===== config.mk =====
export PLATFORM = ihp-sg13g2
export DESIGN_NAME = frac_sad_select_flat
export DESIGN_NICKNAME = d
export VERILOG_FILES = /design/src/rtl/frac_sad_select_if.sv /design/src/rtl/frac_sad_select.sv /design/src/flat_wrapper.sv
export SDC_FILE = /design/constraint.sdc
export NUM_CORES = 2
export LEC_CHECK = 0
export ABC_AREA = 1
export BUFFER_PORTS_ARGS = -buffer_cell sg13g2_buf_2
export CAP_MARGIN = 20
export CORE_UTILIZATION = 45
export DETAILED_ROUTE_END_ITERATION = 8
export GPL_ROUTABILITY_DRIVEN = 0
export PLACE_DENSITY = 0.75
export SYNTH_ARGS = -nofsm -noshare
export SYNTH_HDL_FRONTEND = slang
export SYNTH_SLANG_ARGS = --single-unit

===== constraint.sdc =====
create_clock -name clk -period 8.3 [get_ports clk]
set_input_delay 1.66 -clock clk [delete_from_list [all_inputs] [get_ports clk]]
set_output_delay 1.66 -clock clk [all_outputs]
set_load 0.005 [all_outputs]

===== src/rtl/frac_sad_select_if.sv =====
// Handshake bundle between the fractional abs-diff stage, the SAD selector
// and the motion-vector refinement logic.
interface frac_sad_select_if #(
    parameter int PIX_W = 8,
    parameter int COLS  = 6,
    parameter int NCAND = 25,
    parameter int SAD_W = 14,
    parameter int IDX_W = $clog2(NCAND)
);
    logic                         line_valid;
    logic                         line_ready;
    logic [NCAND*COLS*PIX_W-1:0]  diff_in;
    logic                         out_valid;
    logic                         out_ready;
    logic [IDX_W-1:0]             best_idx;
    logic [SAD_W-1:0]             best_sad;

    // Selector side: consumes lines, produces the winning candidate
    modport slave (
        input  line_valid, diff_in, out_ready,
        output line_ready, out_valid, best_idx, best_sad
    );

    // Upstream/downstream side: drives lines, accepts results
    modport master (
        output line_valid, diff_in, out_ready,
        input  line_ready, out_valid, best_idx, best_sad
    );
endinterface


===== src/rtl/frac_sad_select.sv =====
// Fractional SAD selector: accumulates per-candidate SADs over ROWS lines,
// then scans all NCAND sums serially and reports the best candidate.

// Per-candidate line sum and block accumulator.
module frac_sad_acc #(
    parameter int PIX_W = 8,
    parameter int COLS  = 6,
    parameter int SAD_W = 14
) (
    input  logic                    clk,
    input  logic                    load,
    input  logic                    first,
    input  logic [COLS*PIX_W-1:0]   pix,
    output logic [SAD_W-1:0]        line_sum,
    output logic [SAD_W-1:0]        acc
);
    // Sum of the pixel diffs of this candidate on the current line
    always_comb begin
        line_sum = '0;
        for (int j = 0; j < COLS; j++)
            line_sum = line_sum + SAD_W'(pix[j*PIX_W +: PIX_W]);
    end

    // First line of a block overwrites, so no reset is needed here
    always_ff @(posedge clk) begin
        if (load)
            acc <= first ? line_sum : acc + line_sum;
    end
endmodule

module frac_sad_select #(
    parameter int PIX_W = 8,
    parameter int COLS  = 6,
    parameter int ROWS  = 6,
    parameter int NCAND = 25,
    parameter int SAD_W = 14
) (
    input  logic              clk,
    input  logic              rst,
    frac_sad_select_if.slave  bus
);
    localparam int IDX_W = $clog2(NCAND);
    localparam int CNT_W = (ROWS > 1) ? $clog2(ROWS) : 1;
    localparam int VEC_W = COLS * PIX_W;
    localparam logic [IDX_W-1:0] CENTRE   = IDX_W'((NCAND - 1) / 2);
    localparam logic [IDX_W-1:0] LAST_IDX = IDX_W'(NCAND - 1);
    localparam logic [CNT_W-1:0] LAST_ROW = CNT_W'(ROWS - 1);

    typedef enum logic [1:0] {ACCUM, SCAN, DONE} state_t;

    state_t                        state;
    logic [CNT_W-1:0]              line_cnt;
    logic [IDX_W-1:0]              scan_idx;
    logic [IDX_W-1:0]              best_idx_q;
    logic [SAD_W-1:0]              best_sad_q;
    logic                          out_valid_q;
    logic                          accept;
    logic [NCAND-1:0][SAD_W-1:0]   acc_all;
    logic [NCAND-1:0][SAD_W-1:0]   sum_all;
    logic [SAD_W-1:0]              scan_sad;

    // Lines are only taken while accumulating, never during reset
    assign bus.line_ready = (state == ACCUM) && !rst;
    assign accept         = bus.line_valid && bus.line_ready;

    // One accumulator per candidate, all updated in parallel
    for (genvar k = 0; k < NCAND; k++) begin : g_cand
        frac_sad_acc #(
            .PIX_W (PIX_W),
            .COLS  (COLS),
            .SAD_W (SAD_W)
        ) u_acc (
            .clk      (clk),
            .load     (accept),
            .first    (line_cnt == '0),
            .pix      (bus.diff_in[k*VEC_W +: VEC_W]),
            .line_sum (sum_all[k]),
            .acc      (acc_all[k])
        );
    end

    assign scan_sad = acc_all[scan_idx];

    // Block sequencing: accumulate lines, scan candidates, hold result.
    // The scan is seeded with the centre and uses a strict compare, so the
    // centre wins ties against it and otherwise the lowest index wins.
    always_ff @(posedge clk) begin
        if (rst) begin
            state       <= ACCUM;
            line_cnt    <= '0;
            scan_idx    <= '0;
            out_valid_q <= 1'b0;
            best_idx_q  <= CENTRE;
            best_sad_q  <= '0;
        end else begin
            case (state)
                ACCUM: begin
                    if (accept) begin
                        if (line_cnt == LAST_ROW) begin
                            line_cnt   <= '0;
                            scan_idx   <= '0;
                            best_idx_q <= CENTRE;
                            best_sad_q <= acc_all[CENTRE] + sum_all[CENTRE];
                            state      <= SCAN;
                        end else begin
                            line_cnt <= line_cnt + 1'b1;
                        end
                    end
                end
                SCAN: begin
                    if (scan_sad < best_sad_q) begin
                        best_sad_q <= scan_sad;
                        best_idx_q <= scan_idx;
                    end
                    if (scan_idx == LAST_IDX) begin
                        out_valid_q <= 1'b1;
                        state       <= DONE;
                    end else begin
                        scan_idx <= scan_idx + 1'b1;
                    end
                end
                DONE: begin
                    if (bus.out_ready) begin
                        out_valid_q <= 1'b0;
                        state       <= ACCUM;
                    end
                end
                default: state <= ACCUM;
            endcase
        end
    end

    assign bus.out_valid = out_valid_q;
    assign bus.best_idx  = best_idx_q;
    assign bus.best_sad  = best_sad_q;
endmodule

===== src/flat_wrapper.sv =====
// flat-port wrapper written by rule: the top's interface ports become plain ports
module frac_sad_select_flat 
#(
    parameter int PIX_W = 8,
    parameter int COLS  = 6,
    parameter int ROWS  = 6,
    parameter int NCAND = 25,
    parameter int SAD_W = 14
)
  (clk, rst, bus_line_valid, bus_diff_in, bus_out_ready, bus_line_ready, bus_out_valid, bus_best_idx, bus_best_sad);
  frac_sad_select_if #(.PIX_W(PIX_W), .COLS(COLS), .NCAND(NCAND), .SAD_W(SAD_W)) bus_i ();
  input  logic clk;
  input  logic rst;
  input wire logic [$bits(bus_i.line_valid)-1:0] bus_line_valid;
  input wire logic [$bits(bus_i.diff_in)-1:0] bus_diff_in;
  input wire logic [$bits(bus_i.out_ready)-1:0] bus_out_ready;
  output wire logic [$bits(bus_i.line_ready)-1:0] bus_line_ready;
  output wire logic [$bits(bus_i.out_valid)-1:0] bus_out_valid;
  output wire logic [$bits(bus_i.best_idx)-1:0] bus_best_idx;
  output wire logic [$bits(bus_i.best_sad)-1:0] bus_best_sad;
  assign bus_i.line_valid = bus_line_valid;
  assign bus_i.diff_in = bus_diff_in;
  assign bus_i.out_ready = bus_out_ready;
  assign bus_line_ready = bus_i.line_ready;
  assign bus_out_valid = bus_i.out_valid;
  assign bus_best_idx = bus_i.best_idx;
  assign bus_best_sad = bus_i.best_sad;
  frac_sad_select #(.PIX_W(PIX_W), .COLS(COLS), .ROWS(ROWS), .NCAND(NCAND), .SAD_W(SAD_W)) u_core (.clk(clk), .rst(rst), .bus(bus_i));
endmodule

===== ihp-sg13g2_excerpts/config.mk =====
# From ihp-sg13g2/config.mk (excerpt)
# The design's config.mk overrides what is set with ?=.
export DONT_USE_CELLS += \
sg13g2_lgcp_1 \
sg13g2_sighold \
sg13g2_slgcp_1 \
sg13g2_dfrbp_2
export IO_PLACER_V ?= Metal2
export IO_PLACER_H ?= Metal3
export CORE_MARGIN ?= 17.5
export PLACE_DENSITY ?= 0.65
export MIN_ROUTING_LAYER    ?= Metal2
export MAX_ROUTING_LAYER    ?= Metal5

===== ihp-sg13g2_excerpts/tech.lef =====
# From ihp-sg13g2/lef/sg13g2_tech.lef (excerpt)
LAYER Metal2
  TYPE ROUTING ;
  DIRECTION VERTICAL ;
  PITCH 0.48 ;
  WIDTH 0.20 ;
END Metal2
LAYER Metal3
  TYPE ROUTING ;
  DIRECTION HORIZONTAL ;
  PITCH 0.42 ;
  WIDTH 0.20 ;
END Metal3
LAYER Metal4
  TYPE ROUTING ;
  DIRECTION VERTICAL ;
  PITCH 0.48 ;
  WIDTH 0.20 ;
END Metal4
LAYER Metal5
  TYPE ROUTING ;
  DIRECTION HORIZONTAL ;
  PITCH 0.42 ;
  WIDTH 0.20 ;
END Metal5
# From ihp-sg13g2/lef/sg13g2_stdcell.lef (excerpt)
SITE CoreSite
  CLASS CORE ;
  SIZE 0.48 BY 3.78 ;
END CoreSite

===== ihp-sg13g2_excerpts/setRC.tcl =====
# From ihp-sg13g2/setRC.tcl (excerpt)
# kohm/um and pF/um, for estimates until the routed wires are extracted.
set_layer_rc -layer Metal2 -resistance 2.53519E-03 -capacitance 1.69121E-04
set_layer_rc -layer Metal3 -resistance 1.54329E-03 -capacitance 1.82832E-04
set_layer_rc -layer Metal4 -resistance 6.31424E-04 -capacitance 1.66454E-04
set_layer_rc -layer Metal5 -resistance 6.84051E-04 -capacitance 8.57431E-05
set_wire_rc -signal -resistance 2.07259E-03 -capacitance 1.73072E-04
set_wire_rc -clock -resistance 2.48603E-03 -capacitance 1.44812E-04

===== ihp-sg13g2_excerpts/cells.lib =====
/* An excerpt, not the whole library; the values are those that the flow read. Cells: for some kinds
   of gate, the type with the most instances after synthesis. Some cells of the worst setup path
   after synthesis are included. Delay tables are given for some arcs of that path, cut to the rows
   and columns near its slews and loads. Where several tables fit an arc's edges, the slowest sets
   its delay; tables that set no delay on this path are left out. Other cells, attributes and tables
   are omitted. */
/* ihp-sg13g2/lib/sg13g2_stdcell_typ_1p20V_25C.lib */
library (sg13g2_stdcell_typ_1p20V_25C) {
  delay_model : table_lookup;
  capacitive_load_unit (1,pf);
  leakage_power_unit : "1pW";
  time_unit : "1ns";
  voltage_unit : "1V";
  nom_temperature : 25;
  nom_voltage : 1.2;
  operating_conditions (sg13g2_stdcell_typ_1p20V_25C) {
    process : 1;
    temperature : 25;
    voltage : 1.2;
  }
  lu_table_template (TIMING_DELAY_7x7ds1) {
    variable_1 : input_net_transition;
    variable_2 : total_output_net_capacitance;
  }
  cell (sg13g2_buf_1) {
    area : 7.2576;
    pin (X) {
      direction : "output";
      function : "A";
      max_capacitance : 0.3;
      timing () {
        related_pin : "A";
        timing_sense : positive_unate;
        timing_type : combinational;
        cell_fall (TIMING_DELAY_7x7ds1) {
          index_1 ("0.0186, 0.0966, 0.174");
          index_2 ("0.001, 0.0234");
          values ( \
            "0.0526983, 0.107891", \
            "0.0854813, 0.142136", \
            "0.105421, 0.163464" \
          );
        }
      }
    }
    pin (A) {
      direction : "input";
      capacitance : 0.00226339;
      rise_capacitance : 0.00229273;
      fall_capacitance : 0.00223405;
    }
  }
  cell (sg13g2_inv_1) {
    area : 5.4432;
    cell_leakage_power : 63.0032;
    pin (Y) {
      direction : "output";
      function : "!(A)";
      max_capacitance : 0.3;
    }
    pin (A) {
      direction : "input";
      capacitance : 0.00286745;
      rise_capacitance : 0.0029192;
      fall_capacitance : 0.00281571;
    }
  }
  cell (sg13g2_nand2_1) {
    area : 7.2576;
    cell_leakage_power : 81.2456;
    pin (Y) {
      direction : "output";
      function : "!(A*B)";
      max_capacitance : 0.3;
      timing () {
        related_pin : "A";
        timing_sense : negative_unate;
        timing_type : combinational;
        cell_fall (TIMING_DELAY_7x7ds1) {
          index_1 ("0.0186, 0.0966, 0.174");
          index_2 ("0.001, 0.0234, 0.039");
          values ( \
            "0.0301493, 0.124142, 0.187883", \
            "0.0529312, 0.165599, 0.230177", \
            "0.0657727, 0.201198, 0.27019" \
          );
        }
      }
    }
    pin (A) {
      direction : "input";
      capacitance : 0.00288593;
      rise_capacitance : 0.00292764;
      fall_capacitance : 0.00284422;
    }
    pin (B) {
      direction : "input";
      capacitance : 0.00297812;
      rise_capacitance : 0.00309603;
      fall_capacitance : 0.0028602;
    }
  }
  cell (sg13g2_nor2_1) {
    area : 7.2576;
    cell_leakage_power : 82.9235;
    pin (Y) {
      direction : "output";
      function : "!(A+B)";
      max_capacitance : 0.3;
    }
    pin (A) {
      direction : "input";
      capacitance : 0.00304068;
      rise_capacitance : 0.00301218;
      fall_capacitance : 0.00306918;
    }
    pin (B) {
      direction : "input";
      capacitance : 0.00291906;
      rise_capacitance : 0.00299277;
      fall_capacitance : 0.00284534;
    }
  }
  cell (sg13g2_nor2b_2) {
    area : 12.7008;
    pin (Y) {
      direction : "output";
      function : "!(A+!B_N)";
      max_capacitance : 0.6;
      timing () {
        related_pin : "A";
        timing_sense : negative_unate;
        timing_type : combinational;
        cell_rise (TIMING_DELAY_7x7ds1) {
          index_1 ("0.0186, 0.0966");
          index_2 ("0.001, 0.0468, 0.078");
          values ( \
            "0.0307219, 0.166918, 0.257092", \
            "0.0513053, 0.202243, 0.292557" \
          );
        }
      }
    }
    pin (A) {
      direction : "input";
      capacitance : 0.00567165;
      rise_capacitance : 0.00582798;
      fall_capacitance : 0.00551533;
    }
    pin (B_N) {
      direction : "input";
      capacitance : 0.00268047;
      rise_capacitance : 0.00272502;
      fall_capacitance : 0.00263592;
    }
  }
  cell (sg13g2_xnor2_1) {
    area : 14.5152;
    cell_leakage_power : 194.767;
    pin (Y) {
      direction : "output";
      function : "!(A^B)";
      max_capacitance : 0.3;
      timing () {
        related_pin : "A";
        timing_sense : positive_unate;
        timing_type : combinational;
        when : "B";
        cell_rise (TIMING_DELAY_7x7ds1) {
          index_1 ("0.0186, 0.0966, 0.174");
          index_2 ("0.001, 0.0234");
          values ( \
            "0.0729248, 0.140903", \
            "0.10391, 0.172873", \
            "0.125105, 0.195179" \
          );
        }
      }
    }
    pin (A) {
      direction : "input";
      capacitance : 0.00562179;
      rise_capacitance : 0.00565498;
      fall_capacitance : 0.0055886;
    }
    pin (B) {
      direction : "input";
      capacitance : 0.00508831;
      rise_capacitance : 0.00510961;
      fall_capacitance : 0.00506701;
    }
  }
}

# Use of the excerpt's cells after synthesis
# synth_cells_by_type
lib_cell,n,total_area_um2
nand2_1,1962,14239.4
inv_1,1263,6874.8
xnor2_1,1014,14718.4
nor2_1,677,4913.4
buf_1,336,2438.6
nor2b_2,67,851.0
other types (26),4679,64468.6
total,9998,108504.1

# Slew, load and delay along the worst setup path after synthesis
# Ideal clock, no wire load.
# synth_path_start
path_kind,input to register
input_arrival_ns,1.6600
# synth_path_arcs
lib_cell,arc,edge_in_out,input_slew_ns,fanout,output_load_pF,cell_delay_ns,out_arrival_ns
xnor2_1,A to Y,rise to rise,0.0000,1,0.0051,0.0780,1.7380
xnor2_1,B to Y,rise to rise,0.0707,3,0.0110,0.1280,1.8659
xnor2_1,B to Y,rise to rise,0.1254,2,0.0103,0.1432,2.0091
xor2_1,B to X,rise to rise,0.1275,3,0.0116,0.1767,2.1858
nand2_1,A to Y,rise to fall,0.1304,1,0.0030,0.0697,2.2555
a21oi_1,A1 to Y,fall to rise,0.0501,2,0.0058,0.0864,2.3419
nand3_1,A to Y,rise to fall,0.0781,1,0.0022,0.0714,2.4132
buf_1,A to X,fall to fall,0.0542,3,0.0117,0.0944,2.5076
a21oi_2,A2 to Y,fall to rise,0.0464,3,0.0139,0.0992,2.6068
xnor2_1,B to Y,rise to rise,0.0845,3,0.0111,0.1338,2.7406
xor2_1,B to X,rise to rise,0.1305,2,0.0088,0.1607,2.9013
nand2_1,B to Y,rise to fall,0.1025,1,0.0055,0.0822,2.9835
[6 not listed],n/a,n/a,n/a,n/a,n/a,n/a,n/a
nand2_2,A to Y,fall to rise,0.0526,2,0.0080,0.0403,3.3067
nand2_1,A to Y,rise to fall,0.0402,1,0.0055,0.0564,3.3631
nand2_2,A to Y,fall to rise,0.0526,2,0.0087,0.0414,3.4045
nand2_2,A to Y,rise to fall,0.0413,2,0.0083,0.0509,3.4554
nand2_2,A to Y,fall to rise,0.0462,2,0.0087,0.0396,3.4950
nand2_2,A to Y,rise to fall,0.0364,3,0.0114,0.0564,3.5514
nand2_2,A to Y,fall to rise,0.0543,1,0.0057,0.0368,3.5882
nand2_2,A to Y,rise to fall,0.0337,1,0.0055,0.0421,3.6304
nor2b_2,A to Y,fall to rise,0.0319,3,0.0122,0.0682,3.6986
nand2_2,A to Y,rise to fall,0.0698,2,0.0051,0.0516,3.7502
nand2_1,A to Y,fall to rise,0.0372,1,0.0027,0.0331,3.7833
nor2b_2,B_N to Y,rise to rise,0.0265,1,0.0014,0.0836,3.8669
# synth_path_end
arrival_ns,3.8669
required_time_ns,8.1811
path_slack_ns,4.3142

==> results.json <==
{
  "drt_first_pass_iters": 5,
  "vias": 63280,
  "path_clk_slew_ns": 0.03,
  "ctsHoldBuffers": 0,
  "setup_violations": 0,
  "multi_input_area_sq_um": 78980,
  "num_tap_cells": 0,
  "post-synth-top-area-fraction": 0.1716,
  "cts_inserted_buffers": 57,
  "synthToLayoutAreaGrowth_pct": 13.01,
  "crit_required_ns": 8.46,
  "hpwl_microns": 237200,
  "yosys_warnings": 1,
  "row_count": 129,
  "fp.coreArea_sq_um": 239200,
  "grt_max_degree": 9,
  "via_per_inst": 5.526,
  "drive_above_1_share": 0.1730,
  "r2r_cells": 32,
  "n_fill_cell": 14710,
  "clkLatencyLatePin_ns": 0.29,
  "ir_worst_vdd_mv": 18.57,
  "die-area_sq_um": 276700,
  "cp-startpoint": "rst",
  "status": "complete, no violations",
  "fin_hold_ws_ns": 0.3166,
  "rsz0062_at_grt": "false",
  "dieHeight_microns": 526.1,
  "grt_pass1_vias": 62190,
  "cpPeakStageDelay_ns": 0.45,
  "htreeDepth": 3,
  "final_hold_viol_count": 0,
  "fanout_violations": 0,
  "syn_area_sq_um": 108500,
  "drv_slew": 0,
  "seqCellArea_sq_um": 18620,
  "cp_num_buf_inv": 8,
  "max_cap_viol_count": 0,
  "min_period_ns": 4.346,
  "io_pins": 1225,
  "min_period_over_period": 0.5237,
  "power_density_nw_per_um2": 138.7,
  "die_x_microns": 526.1,
  "min_path_type": "flop to flop",
  "worstSetupEndpoint": "u_core.g_cand[19].u_acc.acc[2]$_DFFE_PP_",
  "cts_sinks": 380,
  "cts_tree": "done",
  "avgSynthCellArea_sq_um": 10.85,
  "cts_root_buffer": "buf_16",
  "synthTopCellsByArea": "dfrbpq_1, xnor2_1, nand2_1",
  "ant_nets": 0,
  "worstPathCellList": "buf_2, nor3_1, nand2_1, nor2_1, buf_1, buf_1, buf_1, buf_1, buf_1, buf_1, buf_1, nand2_1, o21ai_1",
  "r2r-start": "u_core.scan_idx[1]$_SDFFE_PP0P_",
  "maxSlewHeadroom": 0.7822,
  "drt-initial-drc-count": 3391,
  "io_buffers": 1224,
  "cp.arrival_ns": 4.51,
  "cp.depth": 13,
  "start_util": 0.4536,
  "drcViolationCount": 0,
  "crit_family": "buffers and inverters",
  "cpMostUsedCell": "buf_1",
  "synth_seq_cells": 380,
  "max_freq_mhz": 230.1,
  "max-clock-path-buffers": 3,
  "crit_fanout": 8,
  "yosys.area.top_type": "dfrbpq_1",
  "grt_pass1_wl_microns": 403300,
  "synth_cells": 9998,
  "worst_slew_pin_slew_ns": 0.5461,
  "skew_ns": 0.007551,
  "wire_per_inst_microns": 23.39,
  "slowest_stage": "nor2_1",
  "antenna_found_initial": 1,
  "endpoint_kind": "flop",
  "yosysSeqAreaShare": 0.1716,
  "r2r_end": "u_core.bus.best_sad[6]$_SDFFE_PP0P_",
  "globalRouteTotalUtil": 0.1197,
  "cts_resized": 0,
  "cellLeakagePower_uw": 7.835,
  "r2r_slack_ns": 4.13,
  "finalNetCount": 12650,
  "synth.distinct_cells": 32,
  "routed_wl_microns": 267800,
  "worstSetupPathType": "input port to flop",
  "final.setup.tns_ns": 0,
  "overflow": 0,
  "start_kind": "input port",
  "cts_setup_buffers": 0
}
Yosys cell counts (all sizes together):
cell       n
o21ai    552
tiehi      1
nor2     706
nand2   2514
nand3    467
a22oi    258
xor2     625
a21oi    641
a221oi   144
nand4     29
xnor2   1014
dfrbpq   380
inv     1268
nor3      84
nand2b    92
nand3b    28
and2     109
or2      175
nor2b    438
a21o      35
buf      438
sequential cells by signal, indices dropped and copies added (netlist names):
| name | cells |
|---|---|
| u_core.scan_idx | 5 |
| u_core.line_cnt | 3 |
| u_core.state | 2 |
| u_core.g_cand.u_acc.acc | 350 |
| u_core.bus.best_idx | 5 |
| u_core.bus.best_sad | 14 |
| u_core.bus.out_valid | 1 |
worst reg2reg max path: cells and delay by family, from the launching register on:
kind / cells / stage delay, ns
compound gates: 12 / 1.31
buf+inv: 11 / 1.91
flops: 1 / 0.23
simple gates: 9 / 0.62
worst min-delay path by stage:
stage	end	cells past startpoint	from
CTS	u_core.bus.best_idx[1]$_SDFFE_PP0P_	2	u_core.bus.best_idx[1]$_SDFFE_PP0P_
global route	u_core.bus.best_idx[4]$_SDFFE_PP0P_	2	u_core.bus.best_idx[4]$_SDFFE_PP0P_
finish	u_core.bus.best_idx[1]$_SDFFE_PP0P_	2	u_core.bus.best_idx[1]$_SDFFE_PP0P_
global placement	u_core.bus.out_valid$_SDFFE_PP0P_	2	u_core.bus.out_valid$_SDFFE_PP0P_
floorplan	u_core.g_cand[18].u_acc.acc[1]$_DFFE_PP_	2	u_core.g_cand[18].u_acc.acc[1]$_DFFE_PP_
detailed placement	u_core.bus.best_idx[1]$_SDFFE_PP0P_	2	u_core.bus.best_idx[1]$_SDFFE_PP0P_
layout by cell type, fill, tap and decap left out, types with 28 or more instances in the layout:
master / synthesis / layout
a21o_1: 35 / 35
a21oi_1: 612 / 612
a21oi_2: 29 / 29
a221oi_1: 144 / 144
a22oi_1: 258 / 258
and2_1: 109 / 109
buf_1: 336 / 227
buf_16: 4 / 57
buf_2: 57 / 1224
dfrbpq_1: 380 / 380
inv_1: 1263 / 1263
nand2_1: 1962 / 1962
nand2_2: 552 / 552
nand2b_1: 76 / 76
nand3_1: 467 / 467
nand3b_1: 28 / 28
nand4_1: 29 / 29
nor2_1: 677 / 677
nor2_2: 29 / 29
nor2b_1: 371 / 371
nor2b_2: 67 / 67
nor3_1: 84 / 84
o21ai_1: 552 / 552
or2_1: 175 / 175
tiehi: 1 / 380
xnor2_1: 1014 / 1014
xor2_1: 625 / 625
layout make-up:
type / count / share of cell area
Clock buffer: 57 / 0.02108
Tie cell: 380 / 0.02249
Timing Repair Buffer: 1451 / 0.1040
Inverter: 1268 / 0.05641
Clock inverter: 1 / 0.00008877
Sequential cell: 380 / 0.1518
Multi-Input combinational cell: 7911 / 0.6440
Antenna cell: 3 / 0.0001332
per-layer routing:
metal / wire length (microns) / global-route usage
Metal2: 121900 / 0.2521
Metal3: 135700 / 0.2245
Metal4: 10120 / 0.003293
Metal5: 117 / 0.00002427
through the flow:
stage | utilization | setup slack (ns) | instances | power (uW) | area [sq um]
detailed placement | 0.5017 | 3.672 | 11390 | 15330 | 120000
global placement | 0.5017 | 3.681 | 11390 | 14810 | 120000
finish | 0.5127 | 3.954 | 11450 | 17010 | 122600
floorplan | - | 4.314 | 10380 | 13250 | 111300
global route | 0.5127 | 3.739 | 11450 | 18460 | 122600
CTS | 0.5126 | 4.025 | 11450 | 16970 | 122600
power by group:
| group | internal, uW | switching (uW) |
|---|---|---|
| logic | 4570 | 6820 |
| registers | 3410 | 617 |
| clock network | 1000 | 581 |
| total | 8980 | 8020 |
cell families after synthesis:
logic type / synth area share
xor gates and xnor gates: 0.2193
AOI/OAI and AO/OA: 0.1504
other: 0.00006689
buffers and inverters: 0.1006
and+or+nand+nor: 0.3582
DFF: 0.1716
Note: power is estimated with default switching activity, not from simulation.
